$ cat config.mk
export PLATFORM = asap7
export DESIGN_NAME = fwd_hazard_unit_flat
export DESIGN_NICKNAME = d
export VERILOG_FILES = /design/src/rtl/fwd_hazard_unit_pkg.sv /design/src/rtl/fwd_hazard_unit_if.sv /design/src/rtl/fwd_hazard_unit_fwd_port_sel.sv /design/src/rtl/fwd_hazard_unit.sv /design/src/flat_wrapper.sv
export SDC_FILE = /design/constraint.sdc
export NUM_CORES = 1
export LEC_CHECK = 0
export BUFFER_PORTS_ARGS = -buffer_cell BUFx2_ASAP7_75t_R
export CORE_UTILIZATION = 53
export CORNER = TC
export DETAILED_ROUTE_END_ITERATION = 10
export GPL_TIMING_DRIVEN = 1
export PLACE_DENSITY = 0.89
export SYNTH_ARGS = -nofsm -noshare
export SYNTH_HDL_FRONTEND = slang
export SYNTH_SLANG_ARGS = --single-unit
$ cat constraint.sdc
# times in ps, capacitances in fF
create_clock -name clk -period 480 [get_ports clk]
set_clock_uncertainty 20 [all_clocks]
set_input_delay 24 -clock clk [delete_from_list [all_inputs] [get_ports clk]]
set_output_delay 24 -clock clk [all_outputs]
set_load 5 [all_outputs]
$ cat src/rtl/fwd_hazard_unit_pkg.sv
// rtl/fwd_hazard_unit_pkg.sv - shared types and constants for the forwarding/hazard unit
package hazard_pkg;

    typedef enum logic [1:0] {
        FWD_RF      = 2'b00,
        FWD_EX      = 2'b01,
        FWD_MEM_ALU = 2'b10,
        FWD_MEM_LD  = 2'b11
    } fwd_sel_e;

    typedef enum logic {
        RUN      = 1'b0,
        MEM_WAIT = 1'b1
    } hz_state_e;

    localparam int unsigned REG_ZERO = 0;

endpackage

$ cat src/rtl/fwd_hazard_unit_if.sv
// rtl/fwd_hazard_unit_if.sv - decode-stage operand/stall bundle between pipeline and hazard unit
interface fwd_hazard_unit_if #(
  parameter int NREAD = 2,
  parameter int AW    = 5,
  parameter int CNT_W = 16
);
  logic [NREAD*AW-1:0] id_rs_addr;
  logic [NREAD-1:0]    id_rs_used;
  logic [AW-1:0]       ex_rd;
  logic                ex_wen;
  logic                ex_is_load;
  logic [AW-1:0]       mem_rd;
  logic                mem_wen;
  logic                mem_wb_sel;
  logic                mem_is_load;
  logic                mem_rsp_valid;
  logic                flush_ex;
  logic [NREAD*2-1:0]  fwd_sel;
  logic                stall_pc;
  logic                stall_ifid;
  logic                bubble_idex;
  logic                freeze_back;
  logic                timeout_err;
  logic [CNT_W-1:0]    stall_cnt;

  modport master (
    output id_rs_addr, id_rs_used, ex_rd, ex_wen, ex_is_load, mem_rd, mem_wen,
           mem_wb_sel, mem_is_load, mem_rsp_valid, flush_ex,
    input  fwd_sel, stall_pc, stall_ifid, bubble_idex, freeze_back, timeout_err, stall_cnt
  );

  modport slave (
    input  id_rs_addr, id_rs_used, ex_rd, ex_wen, ex_is_load, mem_rd, mem_wen,
           mem_wb_sel, mem_is_load, mem_rsp_valid, flush_ex,
    output fwd_sel, stall_pc, stall_ifid, bubble_idex, freeze_back, timeout_err, stall_cnt
  );
endinterface

$ cat src/rtl/fwd_hazard_unit_fwd_port_sel.sv
// rtl/fwd_hazard_unit_fwd_port_sel.sv - forwarding select for one decode source port
module fwd_port_sel
  import hazard_pkg::*;
#(
  parameter int AW = 5
) (
  input  logic [AW-1:0] addr_i,
  input  logic [AW-1:0] ex_rd_i,
  input  logic          ex_wen_i,
  input  logic [AW-1:0] mem_rd_i,
  input  logic          mem_wen_i,
  input  logic          mem_wb_sel_i,
  output fwd_sel_e      fwd_sel_o,
  output logic          hit_ex_o
);
  logic hit_mem;

  assign hit_ex_o = ex_wen_i && (ex_rd_i != AW'(REG_ZERO)) && (addr_i == ex_rd_i);
  assign hit_mem  = mem_wen_i && (mem_rd_i != AW'(REG_ZERO)) && (addr_i == mem_rd_i);

  // The younger producer in EX holds the newest value, so it wins over MEM.
  always_comb begin
    fwd_sel_o = FWD_RF;
    if (hit_ex_o) begin
      fwd_sel_o = FWD_EX;
    end else if (hit_mem) begin
      fwd_sel_o = mem_wb_sel_i ? FWD_MEM_ALU : FWD_MEM_LD;
    end
  end
endmodule

$ cat src/rtl/fwd_hazard_unit.sv
// rtl/fwd_hazard_unit.sv - ID-stage forwarding selects, load-use interlock and MEM wait freeze
module fwd_hazard_unit
  import hazard_pkg::*;
#(
  parameter int NREAD   = 2,
  parameter int AW      = 5,
  parameter int TIMEOUT = 64,
  parameter int CNT_W   = 16
) (
  input  logic              clk,
  input  logic              rst_n,
  fwd_hazard_unit_if.slave  bus
);
  localparam int WAIT_W = $clog2(TIMEOUT + 1);

  logic [NREAD-1:0]   hit_ex;
  logic [NREAD*2-1:0] sel_raw;

  for (genvar g = 0; g < NREAD; g++) begin : g_port
    fwd_sel_e sel;

    fwd_port_sel #(.AW(AW)) u_sel (
      .addr_i       (bus.id_rs_addr[g*AW +: AW]),
      .ex_rd_i      (bus.ex_rd),
      .ex_wen_i     (bus.ex_wen),
      .mem_rd_i     (bus.mem_rd),
      .mem_wen_i    (bus.mem_wen),
      .mem_wb_sel_i (bus.mem_wb_sel),
      .fwd_sel_o    (sel),
      .hit_ex_o     (hit_ex[g])
    );

    assign sel_raw[g*2 +: 2] = sel;
  end

  logic lu;
  logic mem_stall;
  logic stall_any;

  assign lu        = bus.ex_is_load && (|(bus.id_rs_used & hit_ex)) && !bus.flush_ex;
  assign mem_stall = bus.mem_is_load && !bus.mem_rsp_valid;
  assign stall_any = mem_stall || lu;

  hz_state_e        state_q;
  logic [WAIT_W-1:0] wait_q;
  logic             err_q;
  logic [CNT_W-1:0] cnt_q;

  // wait_q holds the number of consecutive stalled cycles seen so far, capped at TIMEOUT.
  always_ff @(posedge clk) begin
    if (!rst_n) begin
      state_q <= RUN;
      wait_q  <= '0;
      err_q   <= 1'b0;
      cnt_q   <= '0;
    end else begin
      if (stall_any && (cnt_q != '1)) begin
        cnt_q <= cnt_q + CNT_W'(1);
      end
      case (state_q)
        RUN: begin
          if (mem_stall) begin
            state_q <= MEM_WAIT;
            wait_q  <= WAIT_W'(1);
          end
        end
        MEM_WAIT: begin
          if (mem_stall) begin
            if (wait_q == WAIT_W'(TIMEOUT)) begin
              err_q <= 1'b1;
            end else begin
              wait_q <= wait_q + WAIT_W'(1);
            end
          end else begin
            state_q <= RUN;
            wait_q  <= '0;
          end
        end
        default: begin
          state_q <= RUN;
          wait_q  <= '0;
        end
      endcase
    end
  end

  // Everything is masked while reset is asserted, even before the first edge lands.
  assign bus.fwd_sel     = rst_n ? sel_raw : '0;
  assign bus.stall_pc    = rst_n && stall_any;
  assign bus.stall_ifid  = rst_n && stall_any;
  assign bus.bubble_idex = rst_n && lu && !mem_stall;
  assign bus.freeze_back = rst_n && mem_stall;
  assign bus.timeout_err = rst_n && err_q;
  assign bus.stall_cnt   = rst_n ? cnt_q : '0;
endmodule

$ cat src/flat_wrapper.sv
// flat-port wrapper written by rule: the top's interface ports become plain ports
module fwd_hazard_unit_flat import hazard_pkg::*;
#(
  parameter int NREAD   = 2,
  parameter int AW      = 5,
  parameter int TIMEOUT = 64,
  parameter int CNT_W   = 16
)
  (clk, rst_n, bus_id_rs_addr, bus_id_rs_used, bus_ex_rd, bus_ex_wen, bus_ex_is_load, bus_mem_rd, bus_mem_wen, bus_mem_wb_sel, bus_mem_is_load, bus_mem_rsp_valid, bus_flush_ex, bus_fwd_sel, bus_stall_pc, bus_stall_ifid, bus_bubble_idex, bus_freeze_back, bus_timeout_err, bus_stall_cnt);
  fwd_hazard_unit_if #(.NREAD(NREAD), .AW(AW), .CNT_W(CNT_W)) bus_i ();
  input  logic clk;
  input  logic rst_n;
  input wire logic [$bits(bus_i.id_rs_addr)-1:0] bus_id_rs_addr;
  input wire logic [$bits(bus_i.id_rs_used)-1:0] bus_id_rs_used;
  input wire logic [$bits(bus_i.ex_rd)-1:0] bus_ex_rd;
  input wire logic [$bits(bus_i.ex_wen)-1:0] bus_ex_wen;
  input wire logic [$bits(bus_i.ex_is_load)-1:0] bus_ex_is_load;
  input wire logic [$bits(bus_i.mem_rd)-1:0] bus_mem_rd;
  input wire logic [$bits(bus_i.mem_wen)-1:0] bus_mem_wen;
  input wire logic [$bits(bus_i.mem_wb_sel)-1:0] bus_mem_wb_sel;
  input wire logic [$bits(bus_i.mem_is_load)-1:0] bus_mem_is_load;
  input wire logic [$bits(bus_i.mem_rsp_valid)-1:0] bus_mem_rsp_valid;
  input wire logic [$bits(bus_i.flush_ex)-1:0] bus_flush_ex;
  output wire logic [$bits(bus_i.fwd_sel)-1:0] bus_fwd_sel;
  output wire logic [$bits(bus_i.stall_pc)-1:0] bus_stall_pc;
  output wire logic [$bits(bus_i.stall_ifid)-1:0] bus_stall_ifid;
  output wire logic [$bits(bus_i.bubble_idex)-1:0] bus_bubble_idex;
  output wire logic [$bits(bus_i.freeze_back)-1:0] bus_freeze_back;
  output wire logic [$bits(bus_i.timeout_err)-1:0] bus_timeout_err;
  output wire logic [$bits(bus_i.stall_cnt)-1:0] bus_stall_cnt;
  assign bus_i.id_rs_addr = bus_id_rs_addr;
  assign bus_i.id_rs_used = bus_id_rs_used;
  assign bus_i.ex_rd = bus_ex_rd;
  assign bus_i.ex_wen = bus_ex_wen;
  assign bus_i.ex_is_load = bus_ex_is_load;
  assign bus_i.mem_rd = bus_mem_rd;
  assign bus_i.mem_wen = bus_mem_wen;
  assign bus_i.mem_wb_sel = bus_mem_wb_sel;
  assign bus_i.mem_is_load = bus_mem_is_load;
  assign bus_i.mem_rsp_valid = bus_mem_rsp_valid;
  assign bus_i.flush_ex = bus_flush_ex;
  assign bus_fwd_sel = bus_i.fwd_sel;
  assign bus_stall_pc = bus_i.stall_pc;
  assign bus_stall_ifid = bus_i.stall_ifid;
  assign bus_bubble_idex = bus_i.bubble_idex;
  assign bus_freeze_back = bus_i.freeze_back;
  assign bus_timeout_err = bus_i.timeout_err;
  assign bus_stall_cnt = bus_i.stall_cnt;
  fwd_hazard_unit #(.NREAD(NREAD), .AW(AW), .TIMEOUT(TIMEOUT), .CNT_W(CNT_W)) u_core (.clk(clk), .rst_n(rst_n), .bus(bus_i));
endmodule
# Word level (Yosys, flattened, before mapping)
# Index checks and enable logic that the tools add are counted.
[classes]
addsub = 2
n_eq_ne = 8
n_mux = 12
bitwise = 2
reduce_logical = 24
[op_table]
columns = ["cell", "n"]
rows = [
  ["$mux 7", 3],
  ["$eq 5x5->1", 4],
  ["$add 16x1->16 const B", 1],
  ["$mux 16", 1],
  ["$ne 16x16->1 const B", 1],
  ["$logic_and 1x1->1", 15],
  ["$pmux 7 s2", 1],
  ["$reduce_bool 5->1", 2],
  ["$mux 2", 4],
  ["$add 7x1->7 const B", 1],
  ["$eq 7x7->1 const B", 1],
  ["$mux 4", 1],
  ["$logic_not 1->1", 3],
  ["$ne 3x3->1 const B", 1],
  ["$reduce_and 3->1", 1],
  ["$and 2x2->2", 1],
  ["$mux 1", 2],
  ["$ne 2x1->1 const B", 1],
  ["$reduce_and 2->1", 1],
  ["$reduce_or 2->1", 1],
  ["$logic_or 1x1->1", 1],
  ["$not 1->1", 1],
]
[word_totals]
register_bits = 25
inputBits = 31
output_inout_bits = 25
elab_cells = 52

# Logic depth before layout (Yosys ltp)
# Gate-level depths: netlist (run 1).
[logic_depth]
word_depth = 9
ltp_mapped = 9

# By module
# A second synthesis (run 1) with hierarchy kept.
[hier_totals]
cells_unflattened = 223
area_unflattened_um2 = 27.673
[by_module_without_submodules]
columns = ["module", "instances", "cells_each", "area_each_um2", "seq_area_each_um2"]
rows = [
  ["fwd_hazard_unit", 1, 177, 21.199, 7.290],
  ["fwd_port_sel", 2, 23, 3.237, 0.000],
]

# Least setup slack after synthesis (run 1)
# OpenSTA, ideal clock, no wires.
[synth_timing]
path_kind = "register to register"
from = "register u_core.cnt_q[3]"
to = "register u_core.cnt_q[5]"
arrival_ps = 380.6
t_required_ps = 439.8
slack_ps = 59.2
stages_incl_launch_ff = 10
path_buffers = 2
period_less_slack_ps = 420.8
cell_sequence = "DFFHQNx1 > OR5x1 > OR4x2 > OR4x1 > OR4x1 > OA21x2 > BUFx6f > BUFx12f > NAND2x2 > AND3x2"
[synth_between]
elab_chain_cells = 2
elab_cells_between_ends = 3
[synth_rtl]
columns = ["item", "line_no", "rtl"]
rows = [
  ["start, declared", "fwd_hazard_unit.sv:47", "logic [CNT_W-1:0] cnt_q;"],
  ["start signal, assigned", "fwd_hazard_unit.sv:58", "cnt_q <= cnt_q + CNT_W'(1);"],
  ["parallel branches: the longest is 2 deep, another holds $add 16x1->16", "n/a", ""],
]
# Several ways; the timed one is not identified.
# A chain may end at the register's enable or synchronous reset.

# Final worst setup path (run 1)
[layout_timing]
from = "register u_core.cnt_q[0]"
to = "register u_core.cnt_q[9]"
# The elaborated chain is that of the path after synthesis.

==> results of run 1 <==
==> where the power goes <==
group          internal [uW]  switching, uW
registers               61.8          0.886
logic                   13.7           11.5
clock network           8.08           21.1
==> final timing paths <==
| kind | startpoint | to | slack, ps | cells past startpoint |
|---|---|---|---|---|
| worst max-delay path | u_core.cnt_q[0] | u_core.cnt_q[9] | 42 | 7 |
| worst min-delay path | rst_n | u_core.cnt_q[14] | 8 | 2 |
| worst max register to register | u_core.cnt_q[0] | u_core.cnt_q[9] | 42 | 7 |
| worst min register to register | u_core.err_q | u_core.err_q | 44 | 2 |
==> flip-flops by register name, indices dropped and copies added, names as in the netlist <==
name,count
u_core.state_q,1
u_core.cnt_q,16
u_core.err_q,1
u_core.wait_q,7
==> cell usage after synthesis <==
library cell,count
NAND2x2,1
XNOR2x1,3
OAI21x1,1
AOI21x1,8
OR5x1,4
AO22x1,1
BUFx2,6
DFFHQNx1,25
OA211x2,5
NOR2x1,6
OR4x1,4
INVx1,33
NAND2x1,7
OR2x2,3
XNOR2x2,21
AND2x2,26
AO32x1,3
OR3x1,6
AND3x1,21
BUFx12f,1
AND4x1,7
OA21x2,9
BUFx6f,1
AO21x2,1
OR4x2,1
AND5x1,2
OR2x4,1
AND3x2,2
AO21x1,6
==> critical path, cell delays in order, from the launching register on <==
cell and delay (ps):
DFFHQNx1 79, OR5x1 56, OR4x2 55, OR4x1 55, OR4x1 52, OA21x2 49
AO21x1 34, OA211x2 34
==> layout by cell type, fill, tap and decap left out <==
cell and instances:
BUFx2 62, INVx1 33, AND2x2 26, DFFHQNx1 25, XNOR2x2 21, AND3x1 21
OA21x2 9, AOI21x1 8, AND4x1 7, NAND2x1 7, OR3x1 6, NOR2x1 6
AO21x1 6, OA211x2 5, OR4x1 4, OR5x1 4, AO32x1 3, OR2x2 3
XNOR2x1 3, AND5x1 2, AND3x2 2, AO22x1 1, OR4x2 1, OAI21x1 1
NAND2x2 1, AO21x2 1, OR2x4 1, INVx6 1
==> stage by stage <==
stage	power (uW)	worst slack [ps]	instances	cell area [um^2]	hold slack, ps
finish	117	42.4	320	30.8	8.24
CTS	118	44.4	320	30.8	6.02
floorplan	83.9	59.2	215	25.6	6.57
detailed placement	90.2	47.4	312	30.2	32.3
global placement	89.8	52.0	312	30.2	30.9
global route	121	30.6	320	30.8	7.62
==> kinds of logic after synthesis <==
group / Yosys count
buffers and inverters: 41
and+or+nand+nor: 91
AOI/OAI and AO/OA: 34
xor gates and xnor gates: 24
DFF: 25
==> metal layers <==
metal / vias to the layer above / wire [um] / track usage
M1: 824 / - / -
M2: 1023 / 167 / 0.149
M3: 108 / 230 / 0.153
M4: 28 / 50 / 0.0352
M5: 0 / 21 / 0.0253
M6: 0 / 0 / 0
M7: - / 0 / 0
==> repair_timing <==
| item | CTS | global route |
|---|---|---|
| resized for setup | 0 | 0 |
| hold buffers | 4 | 0 |
| setup endpoints to repair | 0 | 0 |
| endpoints found under the hold margin | 2 | 0 |
==> area by class of cell <==
cell class              instances  share of cell area
multi-input cells             149               0.519
clock buffers                   3             0.00710
well taps                      50              0.0473
flip-flops and latches         25               0.237
inverters                      33              0.0468
repair buffers                 59               0.140
clock inverters                 1             0.00378
==> out/metrics.yaml, run 1 <==
outcome:
  status: "completed"
critical_path:
  worstSetupEndpointType: "flop"
  required_ps: 514
  cp_max_fo: 18
  cp.arrival_ps: 471
  timing_worst_setup_path_type: "flop to flop"
  cp-start-kind: "flop"
detailed_routing:
  first_iter_violations: 41
  routed_wl_um: 470
  post-route-drc-count: 0
  drt-wirelength-per-cell_um: 1.47
  vias: 1983
  drtPass1Iterations: 4
  drtAntennaViolNets: 0
  via_per_inst: 6.20
place:
  globalplace.congestion: 0.548
  io_buffers: 55
  hpwl_um: 389
worst_hold_path:
  hp-class: "primary input to flop"
sta:
  max_freq_ghz: 2.29
  slew_headroom: 0.554
  rsz0062_at_grt: "no"
  final-hold-violation-count: 0
  tightest_slew_ps: 143
  fin_tns_setup_ps: 0
  period_minus_slack_ps: 438
  fin_crit_sh: 0.912
  slew_viol_final: 0
  finalSetupViolCount: 0
yosys:
  synth_fp_nets: 246
  yosysWarnings: 1
  syn_area_per_cell_um2: 0.119
  synth_comb_area_leader: "simple AND/OR/NAND/NOR gates"
  yosysSeqAreaShare: 0.285
  ys_ff_latch: 25
  synth_top_area_frac: 0.285
  synth-simple-area-share: 0.330
  synthXorXnorAreaFrac: 0.152
  synth_area_um2: 25.6
  synth_area_leaders: "DFFHQNx1, XNOR2x2, AND2x2"
  synth_fa_ha_area_frac: 0
  synth_area_leader_cell: "DFFHQNx1"
  synth_compound_area_frac: 0.143
  syn_inst: 215
  synth.distinct_cells: 29
grt:
  grt_pass1_vias: 1986
  grt_overflow: 0
  grt_pass1_wl_um: 791
  grtUsageTotal: 0.0745
  grt_max_degree: 45
run:
  timing.max_cap.violations: 0
pwr:
  p_leak_uw: 0.0292
  powerDensity_nw_per_um2: 3800
  vdd_drop_max_mv: 1.09
die:
  coreArea_um2: 46.7
  ios: 56
  die_y_um: 8.95
  die_w_um: 8.95
  initial_utilization: 0.548
  rows: 25
  die_area_um2: 80.0
clock_tree:
  clock-sinks: 25
  htreeDepth: 1
  clockBufferDepth: 2
  clk_latency_ps: 53
  clk_pin_slew_worst_paths_ps: 49
  postCtsSetupBuffers: 0
  tritoncts: "done"
  cts_buffers: 3
  cts_root_buf: "BUFx2"
finish:
  fillCellCount: 243
  finalNetCount: 302
  seqCellArea_um2: 7.29
  syn2layout_area_growth_pct: 20.5
  multi_input_area_um2: 16.0
  diodes: 0
  utilization: 0.661
  drive_above_1_share: 0.493
(Power assumes the default switching activity.)
==> run 2: changes to the inputs <==
--- a/config.mk
+++ b/config.mk
@@ -5,12 +5,15 @@
 export SDC_FILE = /design/constraint.sdc
 export NUM_CORES = 1
 export LEC_CHECK = 0
+export ABC_AREA = 1
 export BUFFER_PORTS_ARGS = -buffer_cell BUFx2_ASAP7_75t_R
-export CORE_UTILIZATION = 53
+export CELL_PAD_IN_SITES_DETAIL_PLACEMENT = 1
+export CELL_PAD_IN_SITES_GLOBAL_PLACEMENT = 1
+export CORE_UTILIZATION = 35
 export CORNER = TC
 export DETAILED_ROUTE_END_ITERATION = 10
 export GPL_TIMING_DRIVEN = 1
-export PLACE_DENSITY = 0.89
+export PLACE_DENSITY = 0.77
 export SYNTH_ARGS = -nofsm -noshare
 export SYNTH_HDL_FRONTEND = slang
 export SYNTH_SLANG_ARGS = --single-unit
==> out/metrics.yaml, run 2 <==
pwr:
  vdd_drop_max_mv: 1.03
  p_leak_uw: 0.0327
  powerDensity_nw_per_um2: 3310
grt:
  grtUsageTotal: 0.0614
  grt_pass1_wl_mm: 1.11
  grt_overflow: 0
  grt_max_degree: 20
  grt_pass1_vias: 2379
yosys:
  yosysMostFrequentCell: "NOR2x1"
  syn_area_per_cell_um2: 0.128
  synth_area_leader_cell: "DFFHQNx1"
  synth_fp_nets: 297
  synth_comb_area_leader: "simple AND/OR/NAND/NOR gates"
  synth_top_area_frac: 0.215
  synthXorXnorAreaFrac: 0.151
  synth_compound_area_frac: 0.190
  synth_area_leaders: "DFFHQNx1, NOR2x1, AOI21x1"
  synth_async_sr_flop_share: 0
  syn_inst: 266
  yosys-top-cells-count: "NOR2x1, AOI21x1, INVx1, DFFHQNx1, XOR2x2"
  yosysSeqAreaShare: 0.215
  synth-simple-area-share: 0.372
  synth_area_um2: 33.9
  synth_ff_type: "DFFHQNx1"
  synth_fa_ha_area_frac: 0
  ys_ff_latch: 25
  yosysWarnings: 1
  synth.distinct_cells: 32
finish:
  fillCellCount: 637
  largest_reg_flops: 16
  drive_above_1_share: 0.407
  seqCellArea_um2: 7.29
  top_register: "u_core.cnt_q"
  final_cell_mix: "BUFx2, NOR2x1, AOI21x1"
  diodes: 0
  finalNetCount: 359
  multi_input_area_um2: 24.2
  reg_top3: "u_core.cnt_q x16, u_core.wait_q x7"
  syn2layout_area_growth_pct: 18.0
  layout_commonest_cell: "BUFx2"
die:
  ios: 56
  coreArea_um2: 95.0
  die_area_um2: 140
  die_w_um: 11.8
  die_y_um: 11.8
  initial_utilization: 0.357
  rows: 36
clock_tree:
  clockBufferDepth: 2
  cts_root_buf: "BUFx2"
  clk_latency_ps: 52
  cts_buffers: 3
  clock-sinks: 25
  htreeDepth: 1
  postCtsSetupBuffers: 0
  tritoncts: "done"
  clk_pin_slew_worst_paths_ps: 44
  cts_resized: 0
  hold_buffers: 7
sta:
  fin_tns_setup_ps: 0
  final-hold-violation-count: 0
  slew_headroom: 0.679
  whs_ps: 5.73
  max_freq_ghz: 2.69
  tightest_slew_ps: 103
  period_minus_slack_ps: 372
  fin_crit_sh: 0.774
  slew_viol_final: 0
  rsz0062_at_grt: "no"
  finalSetupViolCount: 0
critical_path:
  r2r_cells: 8
  cp_max_fo: 9
  timing_worst_setup_path_type: "flop to flop"
  cp-start-kind: "flop"
  r2r-end: "u_core.cnt_q[13]"
  reg2reg_from: "u_core.cnt_q[0]"
  cp.arrival_ps: 387
  r2r_slack_ps: 108
  worstSetupEndpointType: "flop"
  required_ps: 496
detailed_routing:
  post-route-drc-count: 0
  routed_wl_um: 666
  first_iter_violations: 20
  drt-wirelength-per-cell_um: 1.67
  drtPass1Iterations: 4
  via_per_inst: 5.75
  vias: 2293
  drtAntennaViolNets: 0
run:
  timing.max_cap.violations: 0
place:
  globalplace.congestion: 0.541
  io_buffers: 55
  hpwl_um: 578
worst_hold_path:
  holdPathEnd: "u_core.state_q"
  holdPathStages: 5
  hp-class: "primary input to flop"
  min_from: "bus_mem_rsp_valid"
outcome:
  status: "completed"
==> run 2: cell count changes in the layout (fill, tap and decap cells not counted), sizes merged, moves of 11 or more <==
cell   delta
AND2     -19
AND3     -17
AOI21    +21
NOR2     +51
OAI21    +16
XNOR2    -11
XOR2     +19
==> run 2: cell families after synthesis <==
kind of cell / Yosys count
flip-flops: 25
AND/OR/NAND/NOR: 115
buffers and inverters: 38
AO/OA/AOI/OAI: 56
XOR/XNOR: 32
==> run 2: final cells by class <==
class	instances	area share
clock buffer	4	0.00728
inverter	32	0.0393
multi-input combinational	203	0.604
sequential	25	0.182
tap	72	0.0524
timing repair buffer	63	0.115
==> run 2: worst max-delay path by stage <==
stage / startpoint / endpoint / slack (ps)
after floorplan: u_core.cnt_q[0] / u_core.cnt_q[0] / 135
after global placement: u_core.cnt_q[0] / u_core.cnt_q[0] / 120
after detailed placement: u_core.cnt_q[0] / u_core.cnt_q[11] / 112
after CTS: u_core.cnt_q[0] / u_core.cnt_q[13] / 106
after global routing: u_core.cnt_q[0] / u_core.cnt_q[12] / 92
final: u_core.cnt_q[0] / u_core.cnt_q[13] / 108
==> run 2: metrics by stage <==
step | utilization | setup slack, ps | std cells | power (uW) | area [um^2]
floorplan | - | 135 | 266 | 98.6 | 33.9
global route | 0.422 | 92.4 | 399 | 138 | 40.1
finish | 0.422 | 108 | 399 | 133 | 40.1
CTS | 0.422 | 106 | 399 | 135 | 40.1
detailed placement | 0.413 | 112 | 388 | 108 | 39.3
global placement | 0.413 | 120 | 388 | 107 | 39.3
==> run 2: where the power goes <==
part           internal (uW)  switching [uW]
sequential              62.8            2.38
combinational           18.1            22.1
clock                   8.54            18.8
==> run 2: critical path: stages (launching register included) <==
cell and delay, ps:
DFFHQNx1 83, NOR2x2 39, NAND3x2 30, NOR3x2 22, NAND3x2 28, NOR3x2 38, AOI21x1 59, NAND2x1 19
AOI21x1 14
==> run 2: metal layers <==
| layer | part of all wire | global-route usage | wire (um) | vias up |
|---|---|---|---|---|
| M7 | 0 | 0 | 0 | - |
| M6 | 0 | 0 | 0 | 0 |
| M5 | 0.039 | 0.0199 | 26 | 0 |
| M4 | 0.084 | 0.0244 | 56 | 21 |
| M3 | 0.48 | 0.125 | 321 | 95 |
| M2 | 0.39 | 0.130 | 260 | 1205 |
| M1 | - | - | - | 972 |
==> run 3: changes to the inputs <==
--- a/config.mk
+++ b/config.mk
@@ -5,7 +5,7 @@
 export SDC_FILE = /design/constraint.sdc
 export NUM_CORES = 1
 export LEC_CHECK = 0
-export ABC_AREA = 1
+export ABC_AREA = 0
 export BUFFER_PORTS_ARGS = -buffer_cell BUFx2_ASAP7_75t_R
 export CELL_PAD_IN_SITES_DETAIL_PLACEMENT = 1
 export CELL_PAD_IN_SITES_GLOBAL_PLACEMENT = 1
@@ -13,7 +13,7 @@
 export CORNER = TC
 export DETAILED_ROUTE_END_ITERATION = 10
 export GPL_TIMING_DRIVEN = 1
-export PLACE_DENSITY = 0.77
+export PLACE_DENSITY = 0.81
 export SYNTH_ARGS = -nofsm -noshare
 export SYNTH_HDL_FRONTEND = slang
 export SYNTH_SLANG_ARGS = --single-unit
==> constraint.sdc (replaced) <==
# times in ps, capacitances in fF
create_clock -name clk -period 363 [get_ports clk]
set_clock_uncertainty 20 [all_clocks]
set_input_delay 18.15 -clock clk [delete_from_list [all_inputs] [get_ports clk]]
set_output_delay 18.15 -clock clk [all_outputs]
set_load 5 [all_outputs]
==> out/metrics.yaml, run 3 (same netlist as run 1, synthesis figures left out) <==
finish:
  utilization: 0.464
  finalNetCount: 321
  largest_reg_flops: 16
  final_cell_mix: "BUFx2, INVx1, AND2x2"
  drive_above_1_share: 0.526
  diodes: 0
  layout_commonest_cell: "BUFx2"
  fillCellCount: 526
  syn2layout_area_growth_pct: 28.6
  top_register: "u_core.cnt_q"
  reg_top3: "u_core.cnt_q x16, u_core.wait_q x7"
clock_tree:
  clockBufferDepth: 2
  cts_resized: 0
  clk_pin_slew_worst_paths_ps: 41
  tritoncts: "done"
  clock-sinks: 25
  clk_latency_ps: 49
  cts_buffers: 3
  cts_root_buf: "BUFx2"
  htreeDepth: 1
critical_path:
  required_ps: 386
  cp_max_fo: 3
  cp.arrival_ps: 396
  worstSetupEndpointType: "flop"
  timing_worst_setup_path_type: "flop to flop"
  cp-start-kind: "flop"
detailed_routing:
  vias: 2045
  drt-wirelength-per-cell_um: 1.57
  routed_wl_um: 550
  post-route-drc-count: 0
  via_per_inst: 5.83
  first_iter_violations: 46
  drtAntennaViolNets: 0
  drtPass1Iterations: 2
pwr:
  p_leak_uw: 0.0327
  powerDensity_nw_per_um2: 4670
  power_uw: 154
  vdd_drop_max_mv: 1.34
die:
  coreArea_um2: 71.0
  ios: 56
  initial_utilization: 0.360
  die_y_um: 10.5
  die_area_um2: 111
  rows: 31
  die_w_um: 10.5
sta:
  finalSetupViolCount: 10
  slew_viol_final: 0
  max_freq_ghz: 2.68
  slew_headroom: 0.683
  setup_ws_ps: -10.3
  period_minus_slack_ps: 373
  fin_crit_sh: 1.03
  rsz0062_at_grt: "yes"
  final-hold-violation-count: 0
  tightest_slew_ps: 102
outcome:
  violations: "negative setup slack"
  status: "complete, but fails checks"
grt:
  grt_overflow: 0
  grt_pass1_wl_um: 896
  grt_pass1_vias: 2016
  grtUsagem2: 0.121
  grtUsagem4: 0.0391
  use_m3: 0.126
  grt_max_degree: 44
  grtUsageTotal: 0.0613
  busiest_layer: "M3"
place:
  io_buffers: 55
  hpwl_um: 453
  globalplace.congestion: 0.553
worst_hold_path:
  hp-class: "primary input to flop"
run:
  timing.max_cap.violations: 0
## run 3: area by class of cell
type,count,area (um^2),share of cell area
flip-flops and latches,25,7.29,0.222
clock buffers,4,0.292,0.00887
repair buffers,78,6.07,0.184
inverters,33,1.44,0.0439
well taps,62,1.81,0.0550
multi-input cells,149,16.0,0.486
## run 3: path summary, 6_finish.rpt
kind	slack [ps]	depth (start not counted)	start	endpoint
worst max-delay path	-10	8	u_core.cnt_q[3]	u_core.cnt_q[4]
worst min-delay path	6	5	bus_mem_rsp_valid	u_core.state_q
worst max register to register	-10	8	u_core.cnt_q[3]	u_core.cnt_q[4]
worst min register to register	42	2	u_core.err_q	u_core.err_q
## run 3: per-stage QoR
stage	setup slack, ps	area, um^2	instances	hold WS, ps	setup TNS, ps
floorplan	-50.6	25.6	215	0.722	-533
global placement	-7.58	32.0	339	25.4	-20.1
detailed placement	-12.0	32.0	339	26.2	-51.0
CTS	-10.1	32.7	349	3.23	-47.4
global route	-17.2	32.9	351	4.57	-147
finish	-10.3	32.9	351	5.77	-41.8
## run 3: worst max-delay path: stages, from the launching register on
cell,delay [ps]
DFFHQNx1,61
OR5x1,59
OR4x2,46
OR4x1,40
OR4x1,43
BUFx3,23
OA211x2,40
XNOR2x1,13
AND2x2,20
## run 3: power breakdown
part / internal [uW] / total (uW) / switching, uW
Combinational: 20.0 / 36.2 / 16.1
Clock: 11.3 / 35.0 / 23.7
Sequential: 81.7 / 82.4 / 0.706
## run 3: per-layer routing
| layer | part of all wire | vias to the layer above | routed length [um] |
|---|---|---|---|
| M7 | 0 | - | 0 |
| M6 | 0 | 0 | 0 |
| M5 | 0.027 | 0 | 15 |
| M4 | 0.11 | 21 | 63 |
| M3 | 0.49 | 107 | 267 |
| M2 | 0.37 | 1054 | 203 |
| M1 | - | 863 | - |
## run 3: repair_timing
item / in CTS / in global routing
setup endpoints to repair: 10 / 14
gates cloned: 1 / 0
pin swaps: 5 / 3
endpoints found under the hold margin: 2 / 0
setup buffers: 1 / 3
hold buffers: 4 / 0
